File: config.mk
export PLATFORM = asap7
export DESIGN_NAME = count_tracker
export DESIGN_NICKNAME = d
export VERILOG_FILES = /design/src/rtl/count_tracker.sv
export SDC_FILE = /design/constraint.sdc
export NUM_CORES = 1
export LEC_CHECK = 0
export ABC_AREA = 1
export BUFFER_PORTS_ARGS = -buffer_cell BUFx2_ASAP7_75t_R
export CELL_PAD_IN_SITES_DETAIL_PLACEMENT = 1
export CELL_PAD_IN_SITES_GLOBAL_PLACEMENT = 1
export CORE_ASPECT_RATIO = 0.8
export CORE_MARGIN = 1
export CORE_UTILIZATION = 37
export CORNER = TC
export CTS_CLUSTER_SIZE = 30
export DETAILED_ROUTE_END_ITERATION = 8
export MAX_ROUTING_LAYER = M5
export PLACE_DENSITY_LB_ADDON = 0.1
export SETUP_SLACK_MARGIN = 10.0
export SYNTH_ARGS = -nofsm -noshare
export SYNTH_HDL_FRONTEND = slang
export SYNTH_SLANG_ARGS = --single-unit
File: constraint.sdc
# times in ps, capacitances in fF
create_clock -name clk_i -period 340 [get_ports clk_i]
set_input_delay 34 -clock clk_i [delete_from_list [all_inputs] [get_ports clk_i]]
set_output_delay 34 -clock clk_i [all_outputs]
set_load 1 [all_outputs]
File: src/rtl/count_tracker.sv
// Receive-side tracker for a mod-MODULUS up/down count stream: recovers direction,
// flags steps, wraps, holds and illegal transitions, and keeps a saturating error tally.
//
// state    | meaning
// ---------+-----------------------------------------------------------------
// S_IDLE   | no trusted previous sample; waiting for an in-range value
// S_ACQ    | previous sample known; counting same-direction steps to lock
// S_LOCKED | LOCK_CNT clean steps seen; reversals allowed, errors drop lock
module count_tracker #(
   parameter int MODULUS  = 13,
   parameter int LOCK_CNT = 3,
   parameter int ERR_W    = 8
) (
   input  logic             clk_i,
   input  logic             rst_n_i,
   input  logic             sample_en_i,
   input  logic [3:0]       count_in_i,
   input  logic             clr_err_i,
   output logic             dir_o,
   output logic             dir_valid_o,
   output logic             locked_o,
   output logic             step_o,
   output logic             wrap_o,
   output logic             hold_o,
   output logic             err_o,
   output logic [ERR_W-1:0] err_cnt_o
);

   typedef enum logic [1:0] {
      S_IDLE   = 2'd0,
      S_ACQ    = 2'd1,
      S_LOCKED = 2'd2
   } state_t;

   localparam logic [4:0]       MOD5     = 5'(MODULUS);
   localparam logic [4:0]       MAX5     = 5'(MODULUS - 1);
   localparam logic [3:0]       LOCK4    = 4'(LOCK_CNT);
   localparam logic [ERR_W-1:0] ERR_SAT  = '1;

   state_t           state_q, state_d;
   logic [3:0]       prev_q, prev_d;
   logic             prev_ok_q, prev_ok_d;
   logic [3:0]       run_q, run_d;
   logic             dir_q, dir_d;
   logic             dir_valid_q, dir_valid_d;
   logic             step_q, step_d;
   logic             wrap_q, wrap_d;
   logic             hold_q, hold_d;
   logic             err_q, err_d;
   logic [ERR_W-1:0] err_cnt_q, err_cnt_d;

   // Classification against the previous sample, widened so MODULUS = 16 compares cleanly
   logic [4:0] s5, p5;
   logic       range_err, up_lin, up_wrap, dn_lin, dn_wrap;
   logic       is_up, is_dn, is_step, is_hold, wrap_ev;
   logic [3:0] run_nx;
   logic       err_ev;

   always_comb begin
      s5        = {1'b0, count_in_i};
      p5        = {1'b0, prev_q};
      range_err = (s5 >= MOD5);
      up_lin    = (p5 != MAX5) && (s5 == p5 + 5'd1);
      up_wrap   = (p5 == MAX5) && (s5 == 5'd0);
      dn_lin    = (p5 != 5'd0) && (s5 == p5 - 5'd1);
      dn_wrap   = (p5 == 5'd0) && (s5 == MAX5);
      is_up     = up_lin | up_wrap;
      is_dn     = ~is_up & (dn_lin | dn_wrap);
      is_step   = is_up | is_dn;
      is_hold   = (s5 == p5);
      wrap_ev   = up_wrap | (is_dn & dn_wrap);
      // First step after resync or same direction extends the run; a reversal restarts it
      if (!dir_valid_q || (is_up == dir_q)) begin
         run_nx = run_q + 4'd1;
      end else begin
         run_nx = 4'd1;
      end
   end

   always_comb begin
      state_d     = state_q;
      prev_d      = prev_q;
      prev_ok_d   = prev_ok_q;
      run_d       = run_q;
      dir_d       = dir_q;
      dir_valid_d = dir_valid_q;
      step_d      = 1'b0;
      wrap_d      = 1'b0;
      hold_d      = 1'b0;
      err_ev      = 1'b0;

      if (sample_en_i) begin
         if (range_err) begin
            err_ev = 1'b1;
            if (state_q != S_IDLE) begin
               state_d     = S_IDLE;
               prev_ok_d   = 1'b0;
               run_d       = 4'd0;
               dir_valid_d = 1'b0;
            end
         end else if (!prev_ok_q || state_q == S_IDLE) begin
            prev_d    = count_in_i;
            prev_ok_d = 1'b1;
            run_d     = 4'd0;
            state_d   = S_ACQ;
         end else begin
            prev_d = count_in_i;
            if (is_step) begin
               step_d      = 1'b1;
               wrap_d      = wrap_ev;
               dir_d       = is_up;
               dir_valid_d = 1'b1;
               if (state_q == S_ACQ) begin
                  run_d = run_nx;
                  if (run_nx >= LOCK4) begin
                     state_d = S_LOCKED;
                  end
               end
            end else if (is_hold) begin
               hold_d = 1'b1;
            end else begin
               err_ev      = 1'b1;
               run_d       = 4'd0;
               dir_valid_d = 1'b0;
               state_d     = S_ACQ;
            end
         end
      end

      err_d = err_ev;
      if (err_ev) begin
         if (clr_err_i) begin
            err_cnt_d = {{(ERR_W-1){1'b0}}, 1'b1};
         end else if (err_cnt_q == ERR_SAT) begin
            err_cnt_d = err_cnt_q;
         end else begin
            err_cnt_d = err_cnt_q + {{(ERR_W-1){1'b0}}, 1'b1};
         end
      end else if (clr_err_i) begin
         err_cnt_d = '0;
      end else begin
         err_cnt_d = err_cnt_q;
      end
   end

   always_ff @(posedge clk_i) begin
      if (!rst_n_i) begin
         state_q     <= S_IDLE;
         prev_q      <= 4'd0;
         prev_ok_q   <= 1'b0;
         run_q       <= 4'd0;
         dir_q       <= 1'b0;
         dir_valid_q <= 1'b0;
         step_q      <= 1'b0;
         wrap_q      <= 1'b0;
         hold_q      <= 1'b0;
         err_q       <= 1'b0;
         err_cnt_q   <= '0;
      end else begin
         state_q     <= state_d;
         prev_q      <= prev_d;
         prev_ok_q   <= prev_ok_d;
         run_q       <= run_d;
         dir_q       <= dir_d;
         dir_valid_q <= dir_valid_d;
         step_q      <= step_d;
         wrap_q      <= wrap_d;
         hold_q      <= hold_d;
         err_q       <= err_d;
         err_cnt_q   <= err_cnt_d;
      end
   end

   assign dir_o       = dir_q;
   assign dir_valid_o = dir_valid_q;
   assign locked_o    = (state_q == S_LOCKED);
   assign step_o      = step_q;
   assign wrap_o      = wrap_q;
   assign hold_o      = hold_q;
   assign err_o       = err_q;
   assign err_cnt_o   = err_cnt_q;

endmodule

-- After elaboration in Yosys (flattened, before gate mapping)
Index checks and enable logic that the tools add are counted.
- equality and inequality tests: 17
- div/mod/pow operators: 0
- multiplexer cells: 32
- add/sub/neg operators: 4
- multipliers: 0
- bitwise operators: 12
- shift operators: 0
- reduce and logical (&&, ||, !) cells: 25
- magnitude comparators: 2
- operators by type and width (cell ; number):
    2-to-1 mux 8 bit ; 4
    2-to-1 mux 4 bit ; 7
    2-to-1 mux 1 bit ; 14
    2-to-1 mux 2 bit ; 7
    AND reduction 4 bit ; 3
    equality test 4 x 5 -> 1 bit ; 2
    OR reduction 5 bit ; 2
    adder 8 x 1 -> 8 bit (second input constant) ; 1
    equality test 4 bit (second input constant) ; 2
    equality test 8 bit (second input constant) ; 1
    logical NOT 4 bit ; 2
    inequality test 4 x 2 -> 1 bit (second input constant) ; 2
    NOT 1 bit ; 6
    nonzero test 2 bit ; 3
    adder 4 x 1 -> 5 bit (second input constant) ; 1
    AND reduction 5 bit ; 1
    subtractor 4 x 1 -> 5 bit (second input constant) ; 1
    adder 4 x 1 -> 4 bit (second input constant) ; 1
    equality test 4 bit ; 1
    >= comparator 4 x 2 -> 1 bit (second input constant) ; 1
    >= comparator 4 bit (second input constant) ; 1
    logical AND 1 bit ; 4
    inequality test 2 bit (second input constant) ; 2
    inequality test 4 x 3 -> 1 bit (second input constant) ; 1
    other kinds (15) ; 22
- memories kept: 0
- bits in latches: 0
- ROM bits: 0
- bits in registers: 25
- output and inout bits: 15
- RAM bits: 0
- logic and storage cells: 103
- bits of input ports: 8

-- Longest topological paths before layout
Gate-level depths: netlist (run 1).
- depth in word-level cells: 13
- mapped depth: 13
- gate-level depth less buffers: 12

-- Worst setup path after synthesis (run 1)
Ideal clock, no wire load.
- path type: register to register
- from: register prev_q[3]
- to: register err_cnt_q[1] (netlist: err_cnt_o[1])
- arrival: 320.9 ps
- stages on the path, launching flop included: 11
- clock period less this slack: 339.9 ps
- setup time: 19.0 ps
- path buffers: 0
- data required time: 321.0 ps
- slack: 0.1 ps
- cells stage by stage: DFFHQNx1 -> XOR2x2 -> INVx1 -> OR5x1 -> AO21x2 -> NAND2x2 -> NOR2x2 -> NAND2x2 -> NOR2x1 -> XOR2x2 -> NOR2x2
- cells in the longest elaborated chain, start to end: 13
- elaborated cells between the ends (all ways): 26
- classes of those cells: 2 x add/sub; 5 x eq/ne; 6 x mux; 5 x bitwise; 8 x reduce/logical
- ends and longest elaborated chain (element ; RTL line ; text):
    from (decl) ; 41 ; logic [3:0] prev_q, prev_d;
    from (signal assigned) ; 161 ; prev_q <= prev_d;
    adder 4 x 1 -> 5 bit ; 63 ; up_lin = (p5 != MAX5) && (s5 == p5 + 5'd1);
    equality test 4 x 5 -> 1 bit ; 63 ;
    logical AND 1 bit ; 63 ;
    OR 1 bit ; 67 ; is_up = up_lin | up_wrap;
    NOT 1 bit ; 68 ; is_dn = ~is_up & (dn_lin | dn_wrap);
    bitwise AND 1 bit ; 68 ;
    OR 1 bit ; 69 ; is_step = is_up | is_dn;
    2-to-1 mux 1 bit (*) ; 108 ; if (is_step) begin
    2-to-1 mux 1 bit (*) ; 101 ; end else if (!prev_ok_q || state_q == S_IDLE) begin
    2-to-1 mux 1 bit (*) ; 93 ; if (range_err) begin
    2-to-1 mux 1 bit (*) ; 92 ; if (sample_en_i) begin
    nonzero test 2 bit (no line) ; n/a ;
    AND reduction 2 bit (no line) ; n/a ;
    to (signal assigned) ; 170 ; err_cnt_q <= err_cnt_d;
    to (decl) ; 50 ; logic [ERR_W-1:0] err_cnt_q, err_cnt_d;
Mark *: on every way between the ends. The rest lies on a longest branch, timed or not.
A chain may end at the register's enable or synchronous reset.

-- Final worst setup path (run 1)
- from: register prev_q[0]
- to: register err_cnt_q[1] (netlist: err_cnt_o[1])
The elaborated chain is that of the path after synthesis.

==> run metrics, run 1 <==
cells after synthesis=around 220; P_int=between 0.0001 and 0.00015 W; Worst Path Buf+Inv=0; commonest cells after routing, fill and taps aside=INVx1, NOR2x1, BUFx2; Warnings, synthesis=1; combinational share of power=approximately 28%; Crit Path Class=flip-flop to flip-flop; Crit. End Element=flip-flop; nets=around 270; residual DRC count=0; Worst path most repeated cell=NOR2x1; number of port buffers=22; total core area=~64 µm²; FP Rows=26; GRT Overall Usage=roughly 7.7%; largest net degree at the start of global routing=16; power per cell area=around 6600 nW/µm²; Critical-path top delay cell=DFFHQNx2; Setup violations, final=5; vias per cell=~5.6; Max Fclk=2.89 GHz; via count=1749; Slew HR=80.0%; post-synth cell types=25; CTS tree=done; Fin. Hold Viols=0; leading cell type in the layout, fill and taps excluded=INVx1; H-tree Lvls=1; WP depth=11; die width=11.1 µm; Num CTS Buffers=3; vias in the first global route=around 1.8k; Worst-Margin Slew=approximately 64 ps; Area growth syn-to-layout=22.7%; R2R Path Start=prev_q[0]; # IOs=23; Setup WS pre-CTS=-13.5 ps; Crit. Startpoint=prev_q[0]; # fillers=about 470; Area after DPL=between 20 and 30 µm²; Clk pwr share=approximately 25%; Max FO, Critical Path=6; Final Critical Period=346 ps; final worst-path cycle share=102%; DR pass1 iterations=2; antenna cells=0; cell area after synthesis=about 25 µm²; Reg power frac=a little under half; Leakage Power=approximately 28 nW; startpoint types=flip-flop; Net Sw Frac=a little under a third; Max-Cap Viols=0; WL/cell=1.52 µm; Top Family by Delay on Critical Path=simple AND/OR/NAND/NOR gates; failing checks=setup timing; Worst Slack Setup Final=-6.19 ps; Peak VDD IR=around 1.7 mV; overall die height=a little over 9 µm; total gr overflow=0; Mean Syn Cell Area=0.115 µm²; Routed WL=approximately 480 µm; reg-to-reg endpoint=err_cnt_o[1]; Worst Hold Slack=8.79 ps; CP Data Arrival Time=392 ps; status=finished, violations left; post-synthesis sequential area ratio=a little under 30%; CTS Sinks=25; First DRT Iteration DRCs=12; crit-path max cell delay=around 84 ps; design area=between 30 and 40 µm²; P_sw=roughly 0.000063 W; CP required=386 ps; Final GP Congestion=0.567; Clock Latency Late Sink=53 ps; Critical Path End=err_cnt_o[1]; Final Max Tran Viols=0; number of routed nets with antenna violations=0; hpwl dp=around 390 µm; initial core utilization=38.7%; Final Skew=about 5.4 ps; RSZ-0062 raised after global routing=true; CTS Buffer Depth=2; Worst Reg-to-Reg Cells=11; root buffer cell=BUFx2; flop and latch count out of synthesis=25; ratio of cells with drive above 1 in the final layout=between 40% and 50%; post-route insts no fill=approximately 310; die area=103 µm²; first-pass GRT wire length=about 800 µm; R2R Setup Slk=-6 ps; Clk pin slew, worst setup/hold paths=about 48 ps; Cells after DPL=~310; Post-Syn Nets=about 220; CP Cell Sequence=XOR2x2 > NOR2x1 > NOR2x1 > AND3x1 > AOI21x1 > AOI21x1 > NOR2x2 > NAND2x2 > NOR2x1 > XOR2x2 > NOR2x2; Hold/Removal Path Class=input pin to flip-flop
==> what timing repair did <==
item,in CTS,in global routing
setup buffers,0,2
hold buffers,1,0
setup endpoints to repair,13,14
gates resized for setup,2,2
hold endpoints to repair,1,0
pin swaps,7,11
==> worst reg2reg max path, stage by stage, from the launching register on <==
cell      delay (ps)
DFFHQNx2          84
XOR2x2            44
NOR2x1            14
NOR2x1            18
AND3x1            30
AOI21x1           16
AOI21x1           24
NOR2x2            28
NAND2x2           26
NOR2x1            15
XOR2x2            31
NOR2x2             9
==> cell families after synthesis <==
family,Yosys count,synth area share [%]
xor+xnor,9,5.92
buf+inv,42,8.40
simple gates,84,31.7
flops,25,29.6
compound gates,55,24.4
==> synthesized netlist by cell type (all sizes together) <==
master,instances,share of area [%]
OA211,2,0.95
OA21,17,7.0
OAI21,11,5.2
AOI21,15,7.1
INV,38,6.7
AND2,16,5.7
OAI22,2,1.2
XOR2,6,4.0
OR4,1,0.41
DFFHQN,25,30
BUF,4,1.7
NAND3,1,0.65
OR5,1,0.47
OR2,2,0.71
NAND2,19,7.2
XNOR2,3,2.0
AO21,8,2.9
NOR2,33,13
AND3,11,3.9
==> layer usage <==
layer	wire [µm]	part of all wire, %	global-route usage [%]
M3	204	43	10.6
M7	0	0	-
M4	19	4.0	1.87
M6	0	0	-
M5	13	2.7	1.26
M2	240	50	15.0
==> final cells by class <==
class	instances	area (µm²)	share of cell area (%)
tap	52	1.52	5.02
multi-input combinational	148	15.4	50.9
timing repair buffer	47	3.89	12.9
clock buffer	4	0.423	1.40
inverter	38	1.68	5.55
sequential	25	7.32	24.2
==> registers in the layout, indices dropped and copies added (netlist names) <==
signal and cells:
hold_o 1, prev_q 4, prev_ok_q 1, wrap_o 1
step_o 1, dir_valid_o 1, state_q 2, err_o 1
run_q 4, err_cnt_o 8, dir_o 1
==> power groups by stage <==
stage                     registers (W)  clock network, W   logic, W
after CTS                     0.0000922         0.0000511  0.0000560
final                         0.0000922         0.0000505  0.0000566
after detailed placement      0.0000961                 0  0.0000557
after global placement        0.0000961                 0  0.0000556
after global routing          0.0000925         0.0000531  0.0000595
after floorplan               0.0000955                 0  0.0000424
==> per-stage QoR <==
step	TNS, ps	total power, W	utilization [%]
after floorplan	0	0.000138	-
after global placement	-16.9	0.000152	46.2
after detailed placement	-48.3	0.000152	46.2
after CTS	-18.9	0.000199	47.0
after global routing	-168	0.000205	47.5
final	-15.6	0.000199	47.5
==> worst min-delay path by stage <==
stage | cells after the start | end | slack, ps | startpoint
global placement | 2 | hold_o | 65 | sample_en_i
detailed placement | 2 | hold_o | 65 | sample_en_i
floorplan | 1 | hold_o | 37 | sample_en_i
global route | 3 | err_cnt_o[2] | 8 | clr_err_i
finish | 3 | err_cnt_o[2] | 9 | clr_err_i
CTS | 3 | prev_q[1] | 7 | count_in_i[1]
(Power assumes the default switching activity.)
==> run 2: changes to the inputs <==
Settings changed: CELL_PAD_IN_SITES_DETAIL_PLACEMENT 1 to 0, CORE_UTILIZATION 37 to 41.
==> run 2 against run 1 <==
Compared with the run above:
- the run still ends with setup timing unresolved
- die area is 7.9% lower
- sequential share of layout area is 0.20 points higher
- cell count is 1.6% lower
- total power is 7.4% higher
- hold slack worse by 1.6 ps
- maximum frequency is 0.30% higher
- cell area is 0.82% lower
- largest cell class unchanged
- highest routed layer unchanged
==> run metrics, run 2 (same netlist as run 1, synthesis figures left out) <==
startpoint types=flip-flop; First DRT Iteration DRCs=35; Crit. End Element=flip-flop; Tot Pwr=approximately 0.00021 W; Fin. Hold Viols=0; Crit. Startpoint=prev_q[0]; CP required=between 300 and 400 ps; Max Fclk=between 2 and 3 GHz; Clk pin slew, worst setup/hold paths=roughly 47 ps; CTS tree=done; Worst-Margin Slew=between 60 and 70 ps; hpwl dp=328 µm; Leakage Power=28.1 nW; total gr overflow=0; WL/cell=~1.3 µm; residual DRC count=0; CTS Buffer Depth=2; Clock Latency Late Sink=about 53 ps; overall die height=between 8 and 9 µm; # IOs=23; Crit Path Class=flip-flop to flip-flop; nets=268; CP Data Arrival Time=between 300 and 400 ps; # fillers=369; vias per cell=around 5.4; die width=approximately 11 µm; root buffer cell=BUFx2; Area growth syn-to-layout=21.7%; Num CTS Buffers=3; first-pass GRT wire length=between 600 and 700 µm; Worst Slack Setup Final=-5.14 ps; Routed WL=between 400 and 500 µm; Final Critical Period=~350 ps; ratio of cells with drive above 1 in the final layout=40.2%; number of flip-flops in the largest register=8; post-route insts no fill=309; antenna cells=0; Peak VDD IR=3.07 mV; Hold Crit Start=count_in_i[1]; via count=1671; R2R Path Start=prev_q[0]; die area=~95 µm²; Hold/Removal Path Class=input pin to flip-flop; Slew HR=between 70% and 80%; DR pass1 iterations=3; largest net degree at the start of global routing=16; power per cell area=~7100 nW/µm²; Max FO, Critical Path=6; RSZ-0062 raised after global routing=true; failing checks=setup timing; CTS Sinks=25; Max-Cap Viols=0; status=finished, violations left; area of the multi-input gates=15.3 µm²; Setup violations, final=2; H-tree Lvls=1; number of port buffers=22; FP Rows=25; Final GP Congestion=about 0.54; final worst-path cycle share=102%; Cells after DPL=approximately 300; vias in the first global route=between 1.5k and 2k; leading cell type in the layout, fill and taps excluded=INVx1; Final Max Tran Viols=0; Final Skew=~5.5 ps; number of routed nets with antenna violations=0; total core area=between 50 and 60 µm²; commonest cells after routing, fill and taps aside=INVx1, NOR2x1, BUFx2; GRT Overall Usage=slightly above 7%; initial core utilization=between 40 and 50%; register area=between 7 and 8 µm²
run 2: final cells by class:
class / count / share of cell area (%)
clock buffer: 4 / 2.19
tap: 50 / 4.86
inverter: 38 / 5.64
timing repair buffer: 44 / 11.7
sequential: 25 / 24.4
multi-input combinational: 148 / 51.2
run 2: worst paths after layout:
check / depth (start not counted) / slack (ps) / endpoint
max: 11 / -5 / err_cnt_o[1]
min: 3 / 7 / prev_q[1]
max reg2reg: 11 / -5 / err_cnt_o[1]
min reg2reg: 2 / 64 / err_cnt_o[6]
run 2: what timing repair did:
action / CTS / global route
setup endpoints to repair: 13 / 13
setup buffers: 4 / 3
resized for setup: 4 / 0
hold buffers: 1 / 0
pin swaps: 11 / 5
hold endpoints to repair: 1 / 0
run 2: worst max-delay path, stage by stage, from the launching register on:
cell	delay (ps)
DFFHQNx2	84
XOR2x2	41
NOR2x1	14
NOR2x1	18
AND3x1	29
AOI21x1	17
AOI21x1	26
NOR2x2	27
NAND2x2	24
NOR2x1	15
XOR2x2	31
NOR2x2	9
run 2: metal layers:
| layer | track usage, % | wire length (µm) |
|---|---|---|
| M3 | 10.7 | 188 |
| M7 | - | 0 |
| M5 | 1.14 | 8 |
| M2 | 13.2 | 184 |
| M4 | 1.89 | 23 |
| M6 | - | 0 |
run 2: through the flow:
step                hold slack [ps]  cell area [µm²]  util (%)  setup WS, ps  TNS, ps
finish                         7.17             30.0      51.4         -5.14    -6.43
detailed placement             65.3             28.6      49.1         -11.7    -40.0
global placement               64.7             28.6      49.1         -11.4    -27.7
CTS                            6.03             29.7      50.9         -7.96    -13.7
floorplan                      36.6             24.7         -          1.22        0
global route                   4.51             30.0      51.4         -20.3     -107
run 2: power by group:
part / internal (W) / switching [W] / total (W)
registers: 0.0000895 / 0.00000284 / 0.0000923
clock network: 0.0000383 / 0.0000295 / 0.0000677
logic: 0.0000244 / 0.0000297 / 0.0000541
total: 0.000152 / 0.0000620 / 0.000214
